<file path="config.mk">
export PLATFORM = ihp-sg13g2
export DESIGN_NAME = matriz_scanner
export DESIGN_NICKNAME = d
export VERILOG_FILES = /design/src/rtl/matriz_pkg.sv /design/src/rtl/matriz_sync2.sv /design/src/rtl/matriz_scanner.sv
export SDC_FILE = /design/constraint.sdc
export NUM_CORES = 1
export LEC_CHECK = 0
export ABC_CLOCK_PERIOD_IN_PS = 2700
export BUFFER_PORTS_ARGS = -buffer_cell sg13g2_buf_2
export CORE_MARGIN = 22
export CORE_UTILIZATION = 41
export CTS_CLUSTER_SIZE = 7
export DETAILED_ROUTE_END_ITERATION = 8
export GPL_TIMING_DRIVEN = 1
export PLACE_DENSITY = 0.71
export SETUP_SLACK_MARGIN = 0.3
export SLEW_MARGIN = 15
export SYNTH_ARGS = -nofsm -noshare
export SYNTH_HDL_FRONTEND = slang
export SYNTH_SLANG_ARGS = --single-unit
</file>
<file path="constraint.sdc">
create_clock -name clk -period 2.7 [get_ports clk]
set_clock_uncertainty 0.2 [all_clocks]
set_input_delay 0.27 -clock clk [delete_from_list [all_inputs] [get_ports clk]]
set_output_delay 0.27 -clock clk [all_outputs]
set_load 0.02 [all_outputs]
</file>
<file path="src/rtl/matriz_pkg.sv">
// Shared definitions for the dot-matrix key path: code widths, scan FSM states
// and the row/column code pair exchanged with the display decoder.
package matriz_pkg;

    localparam int CODE_W = 3;
    localparam logic [CODE_W-1:0] CODE_NONE = 3'd0;

    typedef enum logic {
        DRIVE  = 1'b0,
        SAMPLE = 1'b1
    } scan_state_t;

    typedef struct packed {
        logic [CODE_W-1:0] row;
        logic [CODE_W-1:0] col;
    } code_pair_t;

    localparam code_pair_t CODE_PAIR_NONE = '{row: CODE_NONE, col: CODE_NONE};

endpackage

</file>
<file path="src/rtl/matriz_sync2.sv">
// Parameterized-width two-flop synchronizer for asynchronous level inputs.
module matriz_sync2 #(
    parameter int WIDTH = 1
) (
    input  logic             clk,
    input  logic             reset,
    input  logic [WIDTH-1:0] d,
    output logic [WIDTH-1:0] q
);

    logic [WIDTH-1:0] meta_r;
    logic [WIDTH-1:0] sync_r;

    // Two-stage capture of the raw lines into the clock domain.
    always_ff @(posedge clk or posedge reset) begin
        if (reset) begin
            meta_r <= '0;
            sync_r <= '0;
        end else begin
            meta_r <= d;
            sync_r <= meta_r;
        end
    end

    assign q = sync_r;

endmodule

</file>
<file path="src/rtl/matriz_scanner.sv">
// Key-matrix scanner: drives one column at a time, samples synchronized rows,
// debounces whole-scan results and presents the first pressed key as a code pair.
module matriz_scanner
    import matriz_pkg::*;
#(
    parameter int N_COLS         = 5,
    parameter int N_ROWS         = 7,
    parameter int SETTLE_CYCLES  = 4,
    parameter int DEBOUNCE_SCANS = 3
) (
    input  logic              clk,
    input  logic              reset,
    input  logic [N_ROWS-1:0] row_in,
    output logic [N_COLS-1:0] col_out,
    output logic [CODE_W-1:0] code_row,
    output logic [CODE_W-1:0] code_col,
    output logic              code_valid,
    input  logic              code_ready,
    output logic              key_down,
    output logic              overflow
);

    localparam int SET_W = (SETTLE_CYCLES > 1) ? $clog2(SETTLE_CYCLES) : 1;
    localparam int DEB_W = $clog2(DEBOUNCE_SCANS + 1);
    localparam logic [SET_W-1:0]  SETTLE_LAST = SET_W'(SETTLE_CYCLES - 1);
    localparam logic [CODE_W-1:0] COL_LAST    = CODE_W'(N_COLS - 1);
    localparam logic [DEB_W-1:0]  DEB_MAX     = DEB_W'(DEBOUNCE_SCANS);

    // Lowest active row as index+1, CODE_NONE when no row is active.
    function automatic logic [CODE_W-1:0] first_row(input logic [N_ROWS-1:0] rows);
        logic [CODE_W-1:0] r;
        r = CODE_NONE;
        for (int i = N_ROWS - 1; i >= 0; i--) begin
            if (rows[i]) begin
                r = CODE_W'(i + 1);
            end
        end
        return r;
    endfunction

    function automatic logic [N_COLS-1:0] col_onehot(input logic [CODE_W-1:0] idx);
        logic [N_COLS-1:0] v;
        v = '0;
        for (int i = 0; i < N_COLS; i++) begin
            if (idx == CODE_W'(i)) begin
                v[i] = 1'b1;
            end
        end
        return v;
    endfunction

    logic [N_ROWS-1:0] row_sync_s;
    scan_state_t       state_r, state_s;
    logic              run_r;
    logic [SET_W-1:0]  settle_r, settle_s;
    logic [CODE_W-1:0] col_idx_r, col_idx_s;
    logic [N_COLS-1:0] col_out_r, col_out_s;
    code_pair_t        cand_r, cand_s;
    code_pair_t        scan_s;
    logic [CODE_W-1:0] hit_row_s;
    logic              eos_s;
    code_pair_t        prev_r, prev_s;
    logic [DEB_W-1:0]  stable_r, stable_s;
    code_pair_t        reported_r, reported_s;
    code_pair_t        code_r, code_s;
    logic              code_valid_r, code_valid_s;
    logic              key_down_r, key_down_s;
    logic              overflow_r, overflow_s;

    matriz_sync2 #(.WIDTH(N_ROWS)) u_row_sync (
        .clk   (clk),
        .reset (reset),
        .d     (row_in),
        .q     (row_sync_s)
    );

    // Candidate including the column being sampled this cycle; earlier columns win.
    always_comb begin
        hit_row_s = first_row(row_sync_s);
        if (cand_r.row == CODE_NONE && hit_row_s != CODE_NONE) begin
            scan_s = '{row: hit_row_s, col: col_idx_r + 3'd1};
        end else begin
            scan_s = cand_r;
        end
    end

    assign eos_s = run_r && (state_r == SAMPLE) && (col_idx_r == COL_LAST);

    // Column sequencing: settle counter, column index and per-scan candidate.
    always_comb begin
        state_s   = state_r;
        settle_s  = settle_r;
        col_idx_s = col_idx_r;
        cand_s    = cand_r;
        if (!run_r) begin
            state_s   = DRIVE;
            settle_s  = '0;
            col_idx_s = 3'd0;
            cand_s    = CODE_PAIR_NONE;
        end else begin
            case (state_r)
                DRIVE: begin
                    if (settle_r == SETTLE_LAST) begin
                        state_s  = SAMPLE;
                        settle_s = '0;
                    end else begin
                        state_s  = DRIVE;
                        settle_s = settle_r + SET_W'(1);
                    end
                end
                SAMPLE: begin
                    state_s = DRIVE;
                    if (col_idx_r == COL_LAST) begin
                        col_idx_s = 3'd0;
                        cand_s    = CODE_PAIR_NONE;
                    end else begin
                        col_idx_s = col_idx_r + 3'd1;
                        cand_s    = scan_s;
                    end
                end
                default: begin
                    state_s   = DRIVE;
                    settle_s  = '0;
                    col_idx_s = 3'd0;
                    cand_s    = CODE_PAIR_NONE;
                end
            endcase
        end
        col_out_s = col_onehot(col_idx_s);
    end

    // Debounce at end of scan and the code handshake; acceptance is applied before a new load.
    always_comb begin
        prev_s       = prev_r;
        stable_s     = stable_r;
        reported_s   = reported_r;
        code_s       = code_r;
        key_down_s   = key_down_r;
        overflow_s   = 1'b0;
        code_valid_s = code_valid_r & ~code_ready;
        if (eos_s) begin
            prev_s = scan_s;
            if (scan_s == prev_r) begin
                stable_s = (stable_r == DEB_MAX) ? DEB_MAX : stable_r + DEB_W'(1);
            end else begin
                stable_s = DEB_W'(1);
            end
            if (stable_s == DEB_MAX && scan_s != reported_r) begin
                reported_s = scan_s;
                if (scan_s.row != CODE_NONE) begin
                    key_down_s = 1'b1;
                    if (!code_valid_s) begin
                        code_s       = scan_s;
                        code_valid_s = 1'b1;
                    end else begin
                        overflow_s = 1'b1;
                    end
                end else begin
                    key_down_s = 1'b0;
                end
            end else begin
                reported_s = reported_r;
            end
        end else begin
            prev_s = prev_r;
        end
    end

    // State and output registers.
    always_ff @(posedge clk or posedge reset) begin
        if (reset) begin
            state_r      <= DRIVE;
            run_r        <= 1'b0;
            settle_r     <= '0;
            col_idx_r    <= 3'd0;
            col_out_r    <= '0;
            cand_r       <= CODE_PAIR_NONE;
            prev_r       <= CODE_PAIR_NONE;
            stable_r     <= '0;
            reported_r   <= CODE_PAIR_NONE;
            code_r       <= CODE_PAIR_NONE;
            code_valid_r <= 1'b0;
            key_down_r   <= 1'b0;
            overflow_r   <= 1'b0;
        end else begin
            state_r      <= state_s;
            run_r        <= 1'b1;
            settle_r     <= settle_s;
            col_idx_r    <= col_idx_s;
            col_out_r    <= col_out_s;
            cand_r       <= cand_s;
            prev_r       <= prev_s;
            stable_r     <= stable_s;
            reported_r   <= reported_s;
            code_r       <= code_s;
            code_valid_r <= code_valid_s;
            key_down_r   <= key_down_s;
            overflow_r   <= overflow_s;
        end
    end

    assign col_out    = col_out_r;
    assign code_row   = code_r.row;
    assign code_col   = code_r.col;
    assign code_valid = code_valid_r;
    assign key_down   = key_down_r;
    assign overflow   = overflow_r;

endmodule

</file>
==> Word-level counts from Yosys, hierarchy flattened <==
Cells that the tools add are included.
{ "classes": {"add_sub_neg": 3, "multipliers": 0, "div_mod_pow": 0, "n_lt_le_gt_ge": 0, "eq_ne": 12, "shift": 0, "muxes": 36, "bitwise_logic": 4, "reduce_logical": 10} }
{ "op_table": {"columns": ["cell", "count"], "rows": [
  ["two-way mux 3 bit", 10],
  ["two-way mux 6 bit", 4],
  ["two-way mux 1 bit", 15],
  ["two-way mux 2 bit", 6],
  ["== test 2 bit, second input constant", 3],
  ["== test 3 x 2 -> 1 bit, second input constant", 2],
  ["== test 3 bit, second input constant", 2],
  ["== test 6 bit", 1],
  ["logical NOT 3 bit", 2],
  ["inequality test 6 bit", 1],
  ["nonzero test 3 bit", 2],
  ["adder 2 x 1 -> 2 bit, second input constant", 2],
  ["logical AND 1 bit", 4],
  ["inequality test 2 bit, second input constant", 2],
  ["AND reduction 4 bit", 1],
  ["adder 3 x 1 -> 3 bit, second input constant", 1],
  ["== test 3 x 1 -> 1 bit, second input constant", 1],
  ["NOT 1 bit", 3],
  ["case mux 1 bit (2 select lines)", 1],
  ["AND reduction 2 bit", 1],
  ["AND 1 bit", 1]
]} }
{ "totals": {"regBits": 55, "latchBits": 0, "ram_bits": 0, "rom_bits": 0, "input_bits": 10, "output_inout_bits": 14, "word_cells": 84, "mem_count": 0} }

==> Longest topological paths before layout <==
Gate-level depths: netlist (run 1).
{ "logic_depth": {"word_depth": 17, "ltp_mapped": 10, "ltp_nobuf": 8} }

==> Hierarchy <==
From an unflattened synthesis (run 1), not the netlist that was laid out.
{ "unflattened": {"cells_unflattened": 269, "hier_area_um2": 4844.2} }
{ "modules_own_cells": {"columns": ["mod", "n_inst", "cells_each", "area_per_inst_um2", "seq_area_each_um2"], "rows": [
  ["matriz_scanner", 1, 254, 4151.1, 2008.5],
  ["matriz_sync2", 1, 15, 693.1, 685.8]
]} }

==> Least setup slack after synthesis (run 1) <==
No wires, ideal clock.
{ "synth_path": {"kind": "reg-to-reg", "from": "register cand_r[4] (netlist name)", "to": "register code_r, in the netlist code_col[0]", "setup_ps": 122, "t_arrival_ps": 1545, "required_time_ps": 2378, "setup_slack_ps": 833, "stages_incl_launch_ff": 11, "n_path_buf": 2, "synth_period_minus_slack_ps": 1867, "cell_sequence": "dfrbpq_1 > buf_8 > or3_1 > a21oi_2 > mux2_2 > xnor2_1 > and4_1 > nand4_1 > buf_4 > nor3_2 > mux2_1"} }
{ "synth_between": {"elab_chain_cells": 9, "word_cells_on_any_way": 11, "classes_between": "eq/ne: 3; mux: 3; reduce/logical: 5"} }
{ "synth_rtl": {"columns": ["element", "line_no", "text"], "rows": [
  ["start: declaration", "matriz_scanner.sv:58", "code_pair_t cand_r, cand_s;"],
  ["start signal: assignment", "matriz_scanner.sv:191", "cand_r <= cand_s;"],
  ["logical NOT 3 bit", "matriz_scanner.sv:80", "if (cand_r.row == CODE_NONE && hit_row_s != CODE_NONE) begin"],
  ["logical AND 1 bit", "matriz_scanner.sv:80", null],
  ["two-way mux 6 bit *", "matriz_scanner.sv:80", null],
  ["== test 6 bit", "matriz_scanner.sv:143", "if (scan_s == prev_r) begin"],
  ["two-way mux 2 bit", "matriz_scanner.sv:143", null],
  ["two-way mux 2 bit", "matriz_scanner.sv:141", "if (eos_s) begin"],
  ["== test 2 bit", "matriz_scanner.sv:148", "if (stable_s == DEB_MAX && scan_s != reported_r) begin"],
  ["logical AND 1 bit", "matriz_scanner.sv:148", null],
  ["AND reduction 4 bit (no line)", null, null],
  ["end signal: assignment", "matriz_scanner.sv:195", "code_r <= code_s;"],
  ["end: declaration", "matriz_scanner.sv:65", "code_pair_t code_r, code_s;"]
]} }
Every way passes the cells marked *; elsewhere a longest branch is shown, timed or not. The select of a mux whose other input is x is not followed.
A chain may end at the register's enable or synchronous reset.

==> Worst setup path in the final report (run 1) <==
{ "layout_path": {"from": "register cand_r[5] (netlist name)", "to": "register code_r, in the netlist code_col[2]"} }
Same word-level chain as after synthesis.

==> insert_results.sql, run 1 <==
INSERT INTO impl_metrics (metric_group, metric, value, unit) VALUES
('route', 'routed_antenna_nets', '0', ''),
('floorplanning', 'start_util', '0.4151', ''),
('placement', 'place_hpwl', '5.260', 'mm'),
('critical_path', 'critPathSlowestCell', 'sg13g2_mux2_2', ''),
('sta', 'fin_hold_ws', '-2.506', 'ps'),
('yosys', 'post_synth_top_area_share', '0.5756', ''),
('global_routing', 'pin_count_of_the_biggest_net_entering_global_routing', '9', ''),
('critical_path', 'critical_path_buf_inv_count', '1', ''),
('critical_path', 'crit_path_start', 'cand_r[5]', ''),
('clocking', 'maximum_clock_path_buffer_count', '2', ''),
('clocking', 'numCtsBuffers', '9', ''),
('yosys', 'post_synthesis_mux_area_share', '0.05582', ''),
('power_and_ir_drop', 'vdd.ir_drop.worst', '0.001411', 'V'),
('layout', 'area.growth.synth_to_final', '10.70', '%'),
('global_routing', 'track_usage', '0.04429', ''),
('sta', 'report.final.slew_viol_count', '0', ''),
('critical_path', 'cp-end-kind', 'flop', ''),
('outcome', 'violations_in_the_final_reports', 'hold timing', ''),
('layout', 'final_util', '0.4595', ''),
('route', 'routed_via_density', '6.030', ''),
('yosys', 'synth.area.top_cells', 'sg13g2_dfrbpq_1 (58%), sg13g2_mux2_1 (3.9%), sg13g2_o21ai_1 (3.5%)', ''),
('sta', 'min_period', '2059', 'ps'),
('outcome', 'run_status', 'finished, violations left', ''),
('yosys', 'synthXorXnorAreaFrac', '0.03721', ''),
('yosys', 'post_synth_and_or_nand_nor_area_fraction', '0.1892', ''),
('critical_path', 'critPathLaunchType', 'flop', ''),
('yosys', 'synth.yosys.seq_area_share', '0.5756', ''),
('clocking', 'clk_pin_slew', '50', 'ps'),
('critical_path', 'worstReg2RegStart', 'cand_r[5]', ''),
('sta', 'worst_slew_margin_rel', '0.8321', ''),
('layout', 'layout-drive-gt1-share', '0.1380', ''),
('global_routing', 'congestion_overflow_gr', '0', ''),
('layout', 'final_cell_count_no_fill', '297', ''),
('global_routing', 'grt_antenna_before_repair', '0', ''),
('route', 'via_count', '1791', ''),
('floorplanning', 'tapCellCount', '0', ''),
('floorplanning', 'boundaryPins', '24', ''),
('layout', 'layout.nets', '308', ''),
('yosys', 'syn-cell-area', '4681', 'um^2'),
('clocking', 'clkLatencyLatePin', '230', 'ps'),
('yosys', 'synth.distinct_cells', '34', ''),
('critical_path', 'type_of_the_worst_setup_path', 'flop to flop', ''),
('yosys', 'ys_seq_elements', '55', ''),
('yosys', 'synth_compound_area_frac', '0.09491', ''),
('floorplanning', 'fp.dieH', '150.9', 'um'),
('yosys', 'synth_top_flop_cell', 'sg13g2_dfrbpq_1', ''),
('route', 'drt-initial-drc-count', '110', ''),
('global_routing', 'first_pass_grt_wire_length', '11.16', 'mm'),
('floorplanning', 'num_rows', '28', ''),
('critical_path', 'timing.reg2reg.setup_slack', '640', 'ps'),
('yosys', 'syn-mean-instance-area', '18.95', 'um^2'),
('layout', 'n_antenna_cell', '0', ''),
('yosys', 'synth_comb_area_leader', 'simple AND/OR/NAND/NOR gates', ''),
('critical_path', 'worst_r2r_endpoint', 'code_col[2]', ''),
('placement', 'cell_total_after_placement', '274', ''),
('critical_path', 'crit_chain', 'or3_1, a21oi_2, mux2_2, xnor2_1, and4_1, nand4_1, buf_2, nor3_2, mux2_1', ''),
('critical_path', 'cp.arrival', '1980', 'ps'),
('yosys', 'synth.net_count', '257', ''),
('yosys', 'synthTopCellsByCount', 'sg13g2_dfrbpq_1 (55), sg13g2_nand2_1 (18), sg13g2_o21ai_1 (18)', ''),
('power_and_ir_drop', 'p_leak', '405.4', 'nW'),
('placement', 'numPortBuffers', '23', ''),
('route', 'routed_wl', '6.940', 'mm'),
('critical_path', 'timing.critical_path.required', '2620', 'ps'),
('yosys', 'synth_top_area_cell', 'sg13g2_dfrbpq_1', ''),
('sta', 'timing_hold_violations_final', '3', ''),
('sta', 'grt_setup_unrepaired', 'false', ''),
('global_routing', 'grt_pass1_vias', '1906', ''),
('yosys', 'count_leader_synth', 'sg13g2_dfrbpq_1', ''),
('sta', 'setup_violations_final', '0', ''),
('worst_hold_path', 'worst_case_hold_path_end_point', 'u_row_sync.q[4]', ''),
('route', 'post-route-drc-count', '0', '');
==> stage by stage <==
| step | setup WS (ps) | power [mW] | instance area (um^2) |
|---|---|---|---|
| after floorplan | 832.7 | 1.171 | 4681 |
| after global placement | 527.5 | 1.187 | 4877 |
| after detailed placement | 432.5 | 1.188 | 4877 |
| after CTS | 403.8 | 1.477 | 5144 |
| after global routing | 517.0 | 1.513 | 5182 |
| final | 640.5 | 1.467 | 5182 |
==> state kept, by name, summed over array words and instances, names as in the netlist <==
name and count:
u_row_sync.meta_r 7, prev_r 6, cand_r 6, col_out 5
key_down 1, col_idx_r 3, run_r 1, overflow 1
code_col 3, stable_r 2, reported_r 6, code_row 3
code_valid 1, u_row_sync.q 7, state_r 1, settle_r 2
==> where the power goes <==
group	internal, mW	total, mW	switching [mW]
Clock	0.124	0.286	0.162
Sequential	1.10	1.11	0.00716
Combinational	0.0310	0.0685	0.0375
==> layout by cell type, fill, tap and decap left out, drive strengths merged <==
cell type / synthesis / layout
dfrbpq: 55 / 55
buf: 13 / 54
nand2: 18 / 18
o21ai: 18 / 18
inv: 14 / 15
nor2: 14 / 14
mux2: 14 / 14
a21oi: 12 / 12
nor2b: 9 / 9
nand2b: 9 / 9
xnor2: 8 / 8
dlygate4sd3: 0 / 8
a22oi: 7 / 7
nand4: 7 / 7
and2: 7 / 7
a21o: 6 / 6
nor3: 6 / 6
nand3: 5 / 5
xor2: 4 / 4
or3: 4 / 4
or2: 3 / 3
and3: 3 / 3
and4: 3 / 3
nor4: 3 / 3
nand3b: 2 / 2
a221oi: 1 / 1
or4: 1 / 1
tiehi: 1 / 1
==> routing by layer <==
| layer | wire length (um) | track usage |
|---|---|---|
| Metal5 | 0 | 0 |
| Metal4 | 113 | 0 |
| Metal3 | 3081 | 0.07173 |
| Metal2 | 3745 | 0.1099 |
==> worst register-to-register path, stage delays in order, from the launching register on <==
cell	delay (ps)
sg13g2_dfrbpq_1	230
sg13g2_or3_1	170
sg13g2_a21oi_2	140
sg13g2_mux2_2	250
sg13g2_xnor2_1	80
sg13g2_and4_1	200
sg13g2_nand4_1	110
sg13g2_buf_2	130
sg13g2_nor3_2	210
sg13g2_mux2_1	210
==> worst max path at each step <==
stage | end | depth (start not counted)
after floorplan | code_col[0] | 10
after global placement | code_col[2] | 8
after detailed placement | code_col[2] | 8
after CTS | code_col[2] | 8
after global routing | code_row[1] | 9
final | code_col[2] | 9
==> cells by family (layout without fill, tap and decap cells) <==
| kind of cell | after synthesis | after routing |
|---|---|---|
| and+or+nand+nor | 94 | 94 |
| AOI/OAI and AO/OA | 44 | 44 |
| xor gates and xnor gates | 12 | 12 |
| muxes | 14 | 14 |
| DFF | 55 | 55 |
| buffers and inverters | 27 | 77 |
| other | 1 | 1 |
==> cell type report <==
class / instances / area [um^2]
clock buffer: 9 / 130.6
clock inverter: 1 / 5.443
fill: 670 / 6096
sequential: 55 / 2694
multi-input combinational: 164 / 1765
inverter: 14 / 76.20
timing repair buffer: 53 / 502.6
tie: 1 / 7.258
==> repair_timing <==
action,in CTS,in global routing
setup buffers,0,5
hold buffers,8,0
endpoints found under the setup margin,0,5
hold endpoints to repair,8,0
No activity file was read; power rests on OpenSTA's default activity.
==> run 2, diff against run 1 <==
--- a/config.mk
+++ b/config.mk
@@ -5,14 +5,15 @@
 export SDC_FILE = /design/constraint.sdc
 export NUM_CORES = 1
 export LEC_CHECK = 0
-export ABC_CLOCK_PERIOD_IN_PS = 2700
+export ABC_AREA = 1
+export ABC_CLOCK_PERIOD_IN_PS = 1800
 export BUFFER_PORTS_ARGS = -buffer_cell sg13g2_buf_2
 export CORE_MARGIN = 22
 export CORE_UTILIZATION = 41
 export CTS_CLUSTER_SIZE = 7
 export DETAILED_ROUTE_END_ITERATION = 8
 export GPL_TIMING_DRIVEN = 1
-export PLACE_DENSITY = 0.71
+export PLACE_DENSITY = 0.74
 export SETUP_SLACK_MARGIN = 0.3
 export SLEW_MARGIN = 15
 export SYNTH_ARGS = -nofsm -noshare
==> constraint.sdc (replaced) <==
create_clock -name clk -period 1.8 [get_ports clk]
set_clock_uncertainty 0.2 [all_clocks]
set_input_delay 0.18 -clock clk [delete_from_list [all_inputs] [get_ports clk]]
set_output_delay 0.18 -clock clk [all_outputs]
set_load 0.02 [all_outputs]
==> run 2 against run 1 <==
  * The flow finishes with violations (hold timing, setup timing)
  * Hold slack improved by 1.4 ps
  * Cell count rose by 23%
  * Synthesized cell count increased by 11%
  * First-iteration DRC count shrank 36%
  * Clock-buffer cell count unchanged
  * Highest routed layer is now Metal5
  * Via count is 10% higher
  * Die area down 3.4%
  * Combinational power grew to 3.6 times the previous value
  * Synthesized area down 4.7%
  * Non-clock buffer count up 33
  * Critical path depth rose by 8
  * Utilization is 5.7 points higher
==> insert_results.sql, run 2 <==
INSERT INTO impl_metrics (metric_group, metric, value, unit) VALUES
('sta', 'setup_violations_final', '14', ''),
('floorplanning', 'core_region_area', '10630', 'um^2'),
('yosys', 'ys.warnings.count', '1', ''),
('floorplanning', 'tapCellCount', '0', ''),
('layout', 'layout.nets', '377', ''),
('sta', 'fin_hold_ws', '-1.063', 'ps'),
('yosys', 'synth.distinct_cells', '22', ''),
('sta', 'timing_hold_violations_final', '2', ''),
('floorplanning', 'die-area', '21990', 'um^2'),
('sta', 'drv_fanout', '0', ''),
('critical_path', 'crit_path_start', 'u_row_sync.q[6]', ''),
('layout', 'mostFrequentLayoutCell', 'sg13g2_dfrbpq_1', ''),
('clocking', 'maximum_clock_path_buffer_count', '2', ''),
('global_routing', 'top_usage_layer_grt', 'Metal2', ''),
('layout', 'most_frequent_cells_in_the_layout', 'sg13g2_dfrbpq_1 (51), sg13g2_buf_1 (43), sg13g2_nand2_1 (41), sg13g2_inv_1 (34), sg13g2_buf_2 (30)', ''),
('layout', 'final_util', '0.5166', ''),
('clocking', 'clkLatencyLatePin', '230', 'ps'),
('critical_path', 'cell_repeated_most_along_the_worst_path', 'sg13g2_nand2_2', ''),
('floorplanning', 'fp.dieH', '148.3', 'um'),
('power_and_ir_drop', 'sw_frac_of_total', '0.1669', ''),
('layout', 'final_cell_count_no_fill', '366', ''),
('critical_path', 'critPathLaunchType', 'flop', ''),
('global_routing', 'grt_use_metal2', '0.1073', ''),
('critical_path', 'worst_r2r_endpoint', 'code_row[0]', ''),
('route', 'drt-initial-drc-count', '70', ''),
('global_routing', 'grt_antenna_before_repair', '0', ''),
('sta', 'worst_slew_pin_slew', '254.5', 'ps'),
('placement', 'finalWeightedCongestion', '0.4919', ''),
('route', 'via_count', '1978', ''),
('yosys', 'syn-cell-area', '4460', 'um^2'),
('placement', 'cell_total_after_placement', '337', ''),
('layout', 'n_antenna_cell', '0', ''),
('global_routing', 'track_usage', '0.04540', ''),
('clocking', 'numCtsBuffers', '9', ''),
('critical_path', 'cp.arrival', '1840', 'ps'),
('route', 'wl_per_cell', '19.03', 'um'),
('route', 'metal4RoutedLength', '134', 'um'),
('global_routing', 'first_pass_grt_wire_length', '11.41', 'mm'),
('route', 'detailroute.wirelength.metal3', '3.120', 'mm'),
('critical_path', 'timing.critical_path.slowest_cell_delay', '190', 'ps'),
('power_and_ir_drop', 'p_sw', '0.3971', 'mW'),
('route', 'routed_via_density', '5.404', ''),
('yosys', 'syn-instance-count', '273', ''),
('global_routing', 'gr_util_metal4', '0.001065', ''),
('power_and_ir_drop', 'internal_power', '1.982', 'mW'),
('clocking', 'htree_levels', '3', ''),
('outcome', 'violations_in_the_final_reports', 'hold timing, setup timing', ''),
('placement', 'dpl_worst_slack', '-110.2', 'ps'),
('sta', 'report.final.slew_viol_count', '0', ''),
('yosys', 'synth.area.top_cells', 'sg13g2_dfrbpq_1 (60%), sg13g2_nand2_1 (9.6%), sg13g2_nor2_1 (5.2%)', ''),
('power_and_ir_drop', 'sequentialPowerShare', '0.715', ''),
('global_routing', 'pin_count_of_the_biggest_net_entering_global_routing', '9', ''),
('clocking', 'clock_tree_from_tritoncts', 'done', ''),
('placement', 'place_hpwl', '5.261', 'mm'),
('power_and_ir_drop', 'power.share.clock', '0.180', ''),
('critical_path', 'ff2ff_path_depth', '17', ''),
('critical_path', 'timing.critical_path.required', '1720', 'ps'),
('layout', 'area.growth.synth_to_final', '23.15', '%'),
('layout', 'layout-drive-gt1-share', '0.2377', ''),
('floorplanning', 'dieWidth', '148.3', 'um'),
('sta', 'worst_slew_margin_rel', '0.8985', ''),
('yosys', 'synth.net_count', '283', ''),
('global_routing', 'grt_pass1_vias', '2023', ''),
('route', 'routed_antenna_nets', '0', ''),
('critical_path', 'timing.reg2reg.setup_slack', '-120', 'ps'),
('power_and_ir_drop', 'p_per_area', '433.3', 'nW/um^2'),
('yosys', 'synth_top_flop_cell', 'sg13g2_dfrbpq_1', ''),
('power_and_ir_drop', 'pwr-share-comb', '0.105', ''),
('power_and_ir_drop', 'vdd.ir_drop.worst', '0.005189', 'V'),
('sta', 'max_freq', '522.0', 'MHz'),
('yosys', 'synth_top_area_cell', 'sg13g2_dfrbpq_1', ''),
('route', 'detail_route.wirelength.metal2', '3.705', 'mm'),
('critical_path', 'crit_chain', 'o21ai_1, nand2_1, nor2_1, nand3_1, nand2_2, nand2_2, nand2_2, buf_1, xor2_1, nor2_1, nand2_2, nand2_2, nor2_2, nand3_1, buf_4, nand2_1, nand2_1', ''),
('clocking', 'cts_root_buf', 'sg13g2_buf_4', ''),
('route', 'post-route-drc-count', '0', ''),
('floorplanning', 'start_util', '0.4195', ''),
('critical_path', 'type_of_the_worst_setup_path', 'flop to flop', ''),
('clocking', 'clk_pin_slew', '50', 'ps'),
('floorplanning', 'num_rows', '27', ''),
('placement', 'numPortBuffers', '23', ''),
('route', 'routed_wl', '6.964', 'mm'),
('critical_path', 'cp-end-kind', 'flop', ''),
('yosys', 'synthTopCellsByCount', 'sg13g2_nand2_1 (59), sg13g2_dfrbpq_1 (55), sg13g2_inv_1 (36)', ''),
('power_and_ir_drop', 'p_leak', '349.0', 'nW'),
('critical_path', 'critPathSlowestCell', 'sg13g2_dfrbpq_2', ''),
('critical_path', 'timing.critical_path.to', 'code_row[0]', ''),
('yosys', 'count_leader_synth', 'sg13g2_nand2_1', ''),
('critical_path', 'critPathMaxFanout', '6', ''),
('outcome', 'run_status', 'finished, violations left', ''),
('sta', 'min_period', '1916', 'ps'),
('global_routing', 'grtUsagemetal3', '0.07687', ''),
('layout', 'n_fill_cell', '603', ''),
('sta', 'final_min_period_over_clock_period', '1.064', ''),
('route', 'drt_first_pass_iters', '4', ''),
('job', 'max-cap-violations', '0', ''),
('global_routing', 'congestion_overflow_gr', '0', ''),
('yosys', 'syn-mean-instance-area', '16.34', 'um^2'),
('worst_hold_path', 'min_path_type', 'flop to flop', ''),
('floorplanning', 'boundaryPins', '24', ''),
('clocking', 'sink_count', '55', ''),
('sta', 'grt_setup_unrepaired', 'true', ''),
('sta', 'worst_slack', '-115.7', 'ps'),
('critical_path', 'worstReg2RegStart', 'u_row_sync.q[6]', ''),
('yosys', 'ys_seq_elements', '55', ''),
('yosys', 'post_synth_top_area_share', '0.6042', ''),
('yosys', 'synth.yosys.seq_area_share', '0.6042', '');
## run 2: changes by cell type in the layout (fill, tap and decap cells not counted), sizes merged, moves of 10 or more
| cell | change |
|---|---|
| nand3 | +15 |
| buf | +31 |
| nor2 | +20 |
| mux2 | -13 |
| nand2 | +50 |
| o21ai | -10 |
| inv | +22 |
## run 2: power groups by stage
| stage | sequential [mW] | combinational, mW | clock, mW |
|---|---|---|---|
| 6_report | 1.70 | 0.250 | 0.427 |
| 5_1_grt | 1.70 | 0.278 | 0.476 |
| 4_1_cts | 1.70 | 0.224 | 0.442 |
| 3_5_place_dp | 1.72 | 0.207 | 0 |
| 3_3_place_gp | 1.72 | 0.201 | 0 |
| 2_1_floorplan | 1.73 | 0.121 | 0 |
## run 2: final cells by class
class | count | area [um^2] | area share
clock buffers | 9 | 130.6 | 0.02379
flip-flops and latches | 55 | 2702 | 0.4919
clock inverters | 1 | 5.443 | 0.0009911
tie cells | 1 | 7.258 | 0.001321
inverters | 36 | 201.4 | 0.03667
repair buffers | 86 | 809.2 | 0.1473
multi-input cells | 178 | 1637 | 0.2980
## run 2: worst min-delay path by stage
| stage | startpoint | end | depth (start not counted) |
|---|---|---|---|
| after floorplan | u_row_sync.meta_r[0] | u_row_sync.q[0] | 0 |
| after global placement | u_row_sync.meta_r[3] | u_row_sync.q[3] | 0 |
| after detailed placement | u_row_sync.meta_r[0] | u_row_sync.q[0] | 0 |
| after CTS | u_row_sync.meta_r[3] | u_row_sync.q[3] | 0 |
| after global routing | reset | u_row_sync.meta_r[0] | 2 |
| final | u_row_sync.meta_r[3] | u_row_sync.q[3] | 0 |
## run 2: cell families (layout without fill, tap and decap cells)
logic type,Yosys count,count (layout),share of synthesized area
buf+inv,39,132,0.04923
other cells,1,1,0.001627
xor+xnor,6,6,0.01953
simple gates,143,143,0.2620
compound gates,28,28,0.05938
flops,55,55,0.6042
mux,1,1,0.004068
## run 2: layer usage
metal	up-vias	part of all wire
Metal3	26	0.45
Metal1	1101	-
Metal4	2	0.019
Metal5	-	0.00029
Metal2	849	0.53
## run 2: worst max-delay path: cells and delay by family (launching register included)
family,cells,cell delay [ps]
simple gates,13,1030
xor+xnor,1,100
flops,1,190
compound gates,1,90
buf+inv,2,210
## run 2: what timing repair did
item                                    CTS  global route
setup buffers                             7             2
resized for setup                         4            29
endpoints found under the setup margin   17            23
hold buffers                             10             0
endpoints found under the hold margin    11             0
pin swaps                                 5            15
## run 2: per-stage QoR
step / setup TNS [ps] / cell area (um^2) / power, mW
6_report: -850.6 / 5492 / 2.380
5_1_grt: -3397 / 5492 / 2.456
4_1_cts: -259.3 / 5365 / 2.365
3_5_place_dp: -1083 / 4997 / 1.928
3_3_place_gp: -513.7 / 4997 / 1.921
2_1_floorplan: -93.66 / 4478 / 1.848
==> run 3, diff against run 2 <==
--- a/config.mk
+++ b/config.mk
@@ -6,14 +6,14 @@
 export NUM_CORES = 1
 export LEC_CHECK = 0
 export ABC_AREA = 1
-export ABC_CLOCK_PERIOD_IN_PS = 1800
+export ABC_CLOCK_PERIOD_IN_PS = 1900
 export BUFFER_PORTS_ARGS = -buffer_cell sg13g2_buf_2
 export CORE_MARGIN = 22
 export CORE_UTILIZATION = 41
 export CTS_CLUSTER_SIZE = 7
 export DETAILED_ROUTE_END_ITERATION = 8
 export GPL_TIMING_DRIVEN = 1
-export PLACE_DENSITY = 0.74
+export PLACE_DENSITY = 0.71
 export SETUP_SLACK_MARGIN = 0.3
 export SLEW_MARGIN = 15
 export SYNTH_ARGS = -nofsm -noshare
==> constraint.sdc (replaced) <==
create_clock -name clk -period 1.9 [get_ports clk]
set_clock_uncertainty 0.2 [all_clocks]
set_input_delay 0.19 -clock clk [delete_from_list [all_inputs] [get_ports clk]]
set_output_delay 0.19 -clock clk [all_outputs]
set_load 0.02 [all_outputs]
==> run 3 against run 2 <==
  * The flow finishes with violations (setup timing)
  * Clock-buffer cell count stayed put
  * Design area grew 2.5%
  * Worst setup slack improved by 60 ps
  * Utilization is 1.3 points higher
  * Cell count rose by 0.55%
  * Critical path depth stayed put
  * Die area did not move
  * Clock power down 3%
  * Sequential power decreased by 5%
  * First-iteration DRC count fell by 17%
  * Sequential share of layout area shrank 1.2 points
  * Non-clock buffer count rose by 2
  * Critical endpoint is now reported_r[3]
  * Largest power group unchanged
==> insert_results.sql, run 3 (synthesis gave the netlist of run 2 again) <==
INSERT INTO impl_metrics (metric_group, metric, value, unit) VALUES
('global_routing', 'congestion_overflow_gr', '0', ''),
('clocking', 'clock_tree_from_tritoncts', 'done', ''),
('route', 'drt-initial-drc-count', '58', ''),
('layout', 'most_frequent_cells_in_the_layout', 'sg13g2_dfrbpq_1 (50), sg13g2_buf_1 (41), sg13g2_inv_1 (36), sg13g2_nand2_2 (34), sg13g2_nand2_1 (34)', ''),
('critical_path', 'timing.critical_path.slowest_cell_delay', '190', 'ps'),
('critical_path', 'crit_path_start', 'u_row_sync.q[2]', ''),
('sta', 'setup_violations_final', '9', ''),
('global_routing', 'grt_antenna_before_repair', '0', ''),
('clocking', 'clk_pin_slew', '50', 'ps'),
('sta', 'min_period', '1956', 'ps'),
('layout', 'area.growth.synth_to_final', '26.20', '%'),
('route', 'routed_via_density', '5.351', ''),
('floorplanning', 'start_util', '0.4195', ''),
('layout', 'mostFrequentLayoutCell', 'sg13g2_dfrbpq_1', ''),
('route', 'wl_per_cell', '20.01', 'um'),
('job', 'max-cap-violations', '0', ''),
('layout', 'final_cell_count_no_fill', '368', ''),
('clocking', 'sink_count', '55', ''),
('critical_path', 'crit_chain', 'nor2_2, nand2_2, a21oi_2, nor2_2, nand3_1, buf_4, buf_1, nand3_1, nand2_2, nand2_1, nand2_1, nand2_2, buf_1, nor3_2, nor2b_2, buf_1, mux2_1', ''),
('placement', 'finalWeightedCongestion', '0.4933', ''),
('clocking', 'numCtsBuffers', '9', ''),
('sta', 'max_freq', '511.3', 'MHz'),
('floorplanning', 'tapCellCount', '0', ''),
('placement', 'cell_total_after_placement', '322', ''),
('critical_path', 'critPathMaxFanout', '4', ''),
('sta', 'final_min_period_over_clock_period', '1.029', ''),
('sta', 'timing_hold_violations_final', '0', ''),
('global_routing', 'grt_pass1_vias', '1952', ''),
('worst_hold_path', 'min_path_type', 'flop to flop', ''),
('route', 'drt_first_pass_iters', '4', ''),
('layout', 'final_design_area_no_fill', '5628', 'um^2'),
('critical_path', 'timing.critical_path.max_delay_family', 'simple AND/OR/NAND/NOR gates', ''),
('route', 'routed_wl', '7.363', 'mm'),
('critical_path', 'critPathLaunchType', 'flop', ''),
('outcome', 'violations_in_the_final_reports', 'setup timing', ''),
('worst_hold_path', 'hp-start', 'u_row_sync.meta_r[5]', ''),
('clocking', 'clkLatencyLatePin', '240', 'ps'),
('critical_path', 'worstReg2RegStart', 'u_row_sync.q[2]', ''),
('global_routing', 'track_usage', '0.04651', ''),
('route', 'metal4RoutedLength', '159', 'um'),
('placement', 'numPortBuffers', '23', ''),
('placement', 'placed_area', '4888', 'um^2'),
('route', 'routed_antenna_nets', '0', ''),
('sta', 'drv_fanout', '0', ''),
('route', 'detail_route.wirelength.metal2', '4.034', 'mm'),
('floorplanning', 'die-area', '21990', 'um^2'),
('global_routing', 'first_pass_grt_wire_length', '11.43', 'mm'),
('route', 'highest-signal-layer', 'Metal4', ''),
('critical_path', 'critPathSlowestCell', 'sg13g2_dfrbpq_2', ''),
('floorplanning', 'core_region_area', '10630', 'um^2'),
('power_and_ir_drop', 'p_leak', '347.1', 'nW'),
('sta', 'worst_slack', '-55.80', 'ps'),
('global_routing', 'pin_count_of_the_biggest_net_entering_global_routing', '9', ''),
('sta', 'worst_slew_margin_rel', '0.9058', ''),
('outcome', 'run_status', 'finished, violations left', ''),
('critical_path', 'cp.arrival', '1880', 'ps'),
('critical_path', 'timing.critical_path.required', '1820', 'ps'),
('route', 'post-route-drc-count', '0', ''),
('critical_path', 'type_of_the_worst_setup_path', 'flop to flop', ''),
('floorplanning', 'boundaryPins', '24', ''),
('critical_path', 'critical_path_buf_inv_count', '4', ''),
('layout', 'layout-drive-gt1-share', '0.2772', ''),
('clocking', 'maximum_clock_path_buffer_count', '2', ''),
('route', 'via_count', '1969', ''),
('route', 'detailroute.wirelength.metal3', '3.169', 'mm'),
('layout', 'n_antenna_cell', '0', ''),
('layout', 'layout.nets', '379', ''),
('floorplanning', 'num_rows', '27', ''),
('floorplanning', 'dieWidth', '148.3', 'um'),
('floorplanning', 'fp.dieH', '148.3', 'um'),
('placement', 'place_hpwl', '5.079', 'mm'),
('sta', 'grt_setup_unrepaired', 'true', ''),
('sta', 'report.final.slew_viol_count', '0', ''),
('placement', 'dpl_worst_slack', '-68.03', 'ps'),
('power_and_ir_drop', 'p_per_area', '401.4', 'nW/um^2'),
('sta', 'worst_slew_pin_slew', '236.1', 'ps'),
('critical_path', 'cp-end-kind', 'flop', ''),
('power_and_ir_drop', 'vdd.ir_drop.worst', '0.003360', 'V'),
('clocking', 'htree_levels', '3', ''),
('clocking', 'cts_root_buf', 'sg13g2_buf_4', '');
==> run 3: changes by cell type in the layout (fill, tap and decap cells not counted), sizes merged <==
cell / delta
dlygate4sd3: +4
buf: -2
==> run 3: layout make-up <==
| cell class | count | area (um^2) |
|---|---|---|
| fillers | 585 | 5002 |
| clock buffers | 9 | 130.6 |
| tie cells | 1 | 7.258 |
| inverters | 36 | 197.8 |
| flip-flops and latches | 55 | 2703 |
| clock inverters | 1 | 5.443 |
| repair buffers | 88 | 880.0 |
| multi-input cells | 178 | 1704 |
==> run 3: what timing repair did <==
action                                  4_1_cts  5_1_grt
pin swaps                                    15       14
endpoints found under the setup margin       17       17
gates cloned                                  0        0
setup buffers                                13        9
hold buffers                                 14        0
gates resized for setup                      27       23
endpoints found under the hold margin        15        0
==> run 3: final timing paths <==
check | to | slack (ps) | cells after the start
max | reported_r[3] | -60 | 17
min | u_row_sync.q[5] | 0.2 | 0
max reg2reg | reported_r[3] | -60 | 17
min reg2reg | u_row_sync.q[5] | 0.2 | 0
max in group asynchronous | reported_r[0] | 960 | 4
min in group asynchronous | col_out[4] | 70 | 2
==> run 3: routing by layer <==
metal   vias up  GRT usage
Metal1     1105          -
Metal2      840     0.1152
Metal3       24    0.07558
Metal4        0          0
Metal5        -          0
==> run 3: metrics by stage <==
stage	utilization	TNS (ps)	total power, mW	hold WS (ps)
floorplan	-	0	1.753	-16.42
global placement	0.4598	0	1.809	-15.60
detailed placement	0.4598	-234.8	1.813	-15.78
CTS	0.5125	0	2.258	1.161
global route	0.5294	-1952	2.334	13.37
finish	0.5294	-180.4	2.259	0.1827
==> run 3: power breakdown <==
group	internal, mW	total (mW)	switching [mW]
clock network	0.176	0.415	0.239
registers	1.60	1.61	0.0128
logic	0.0943	0.231	0.137
total	1.87	2.26	0.388
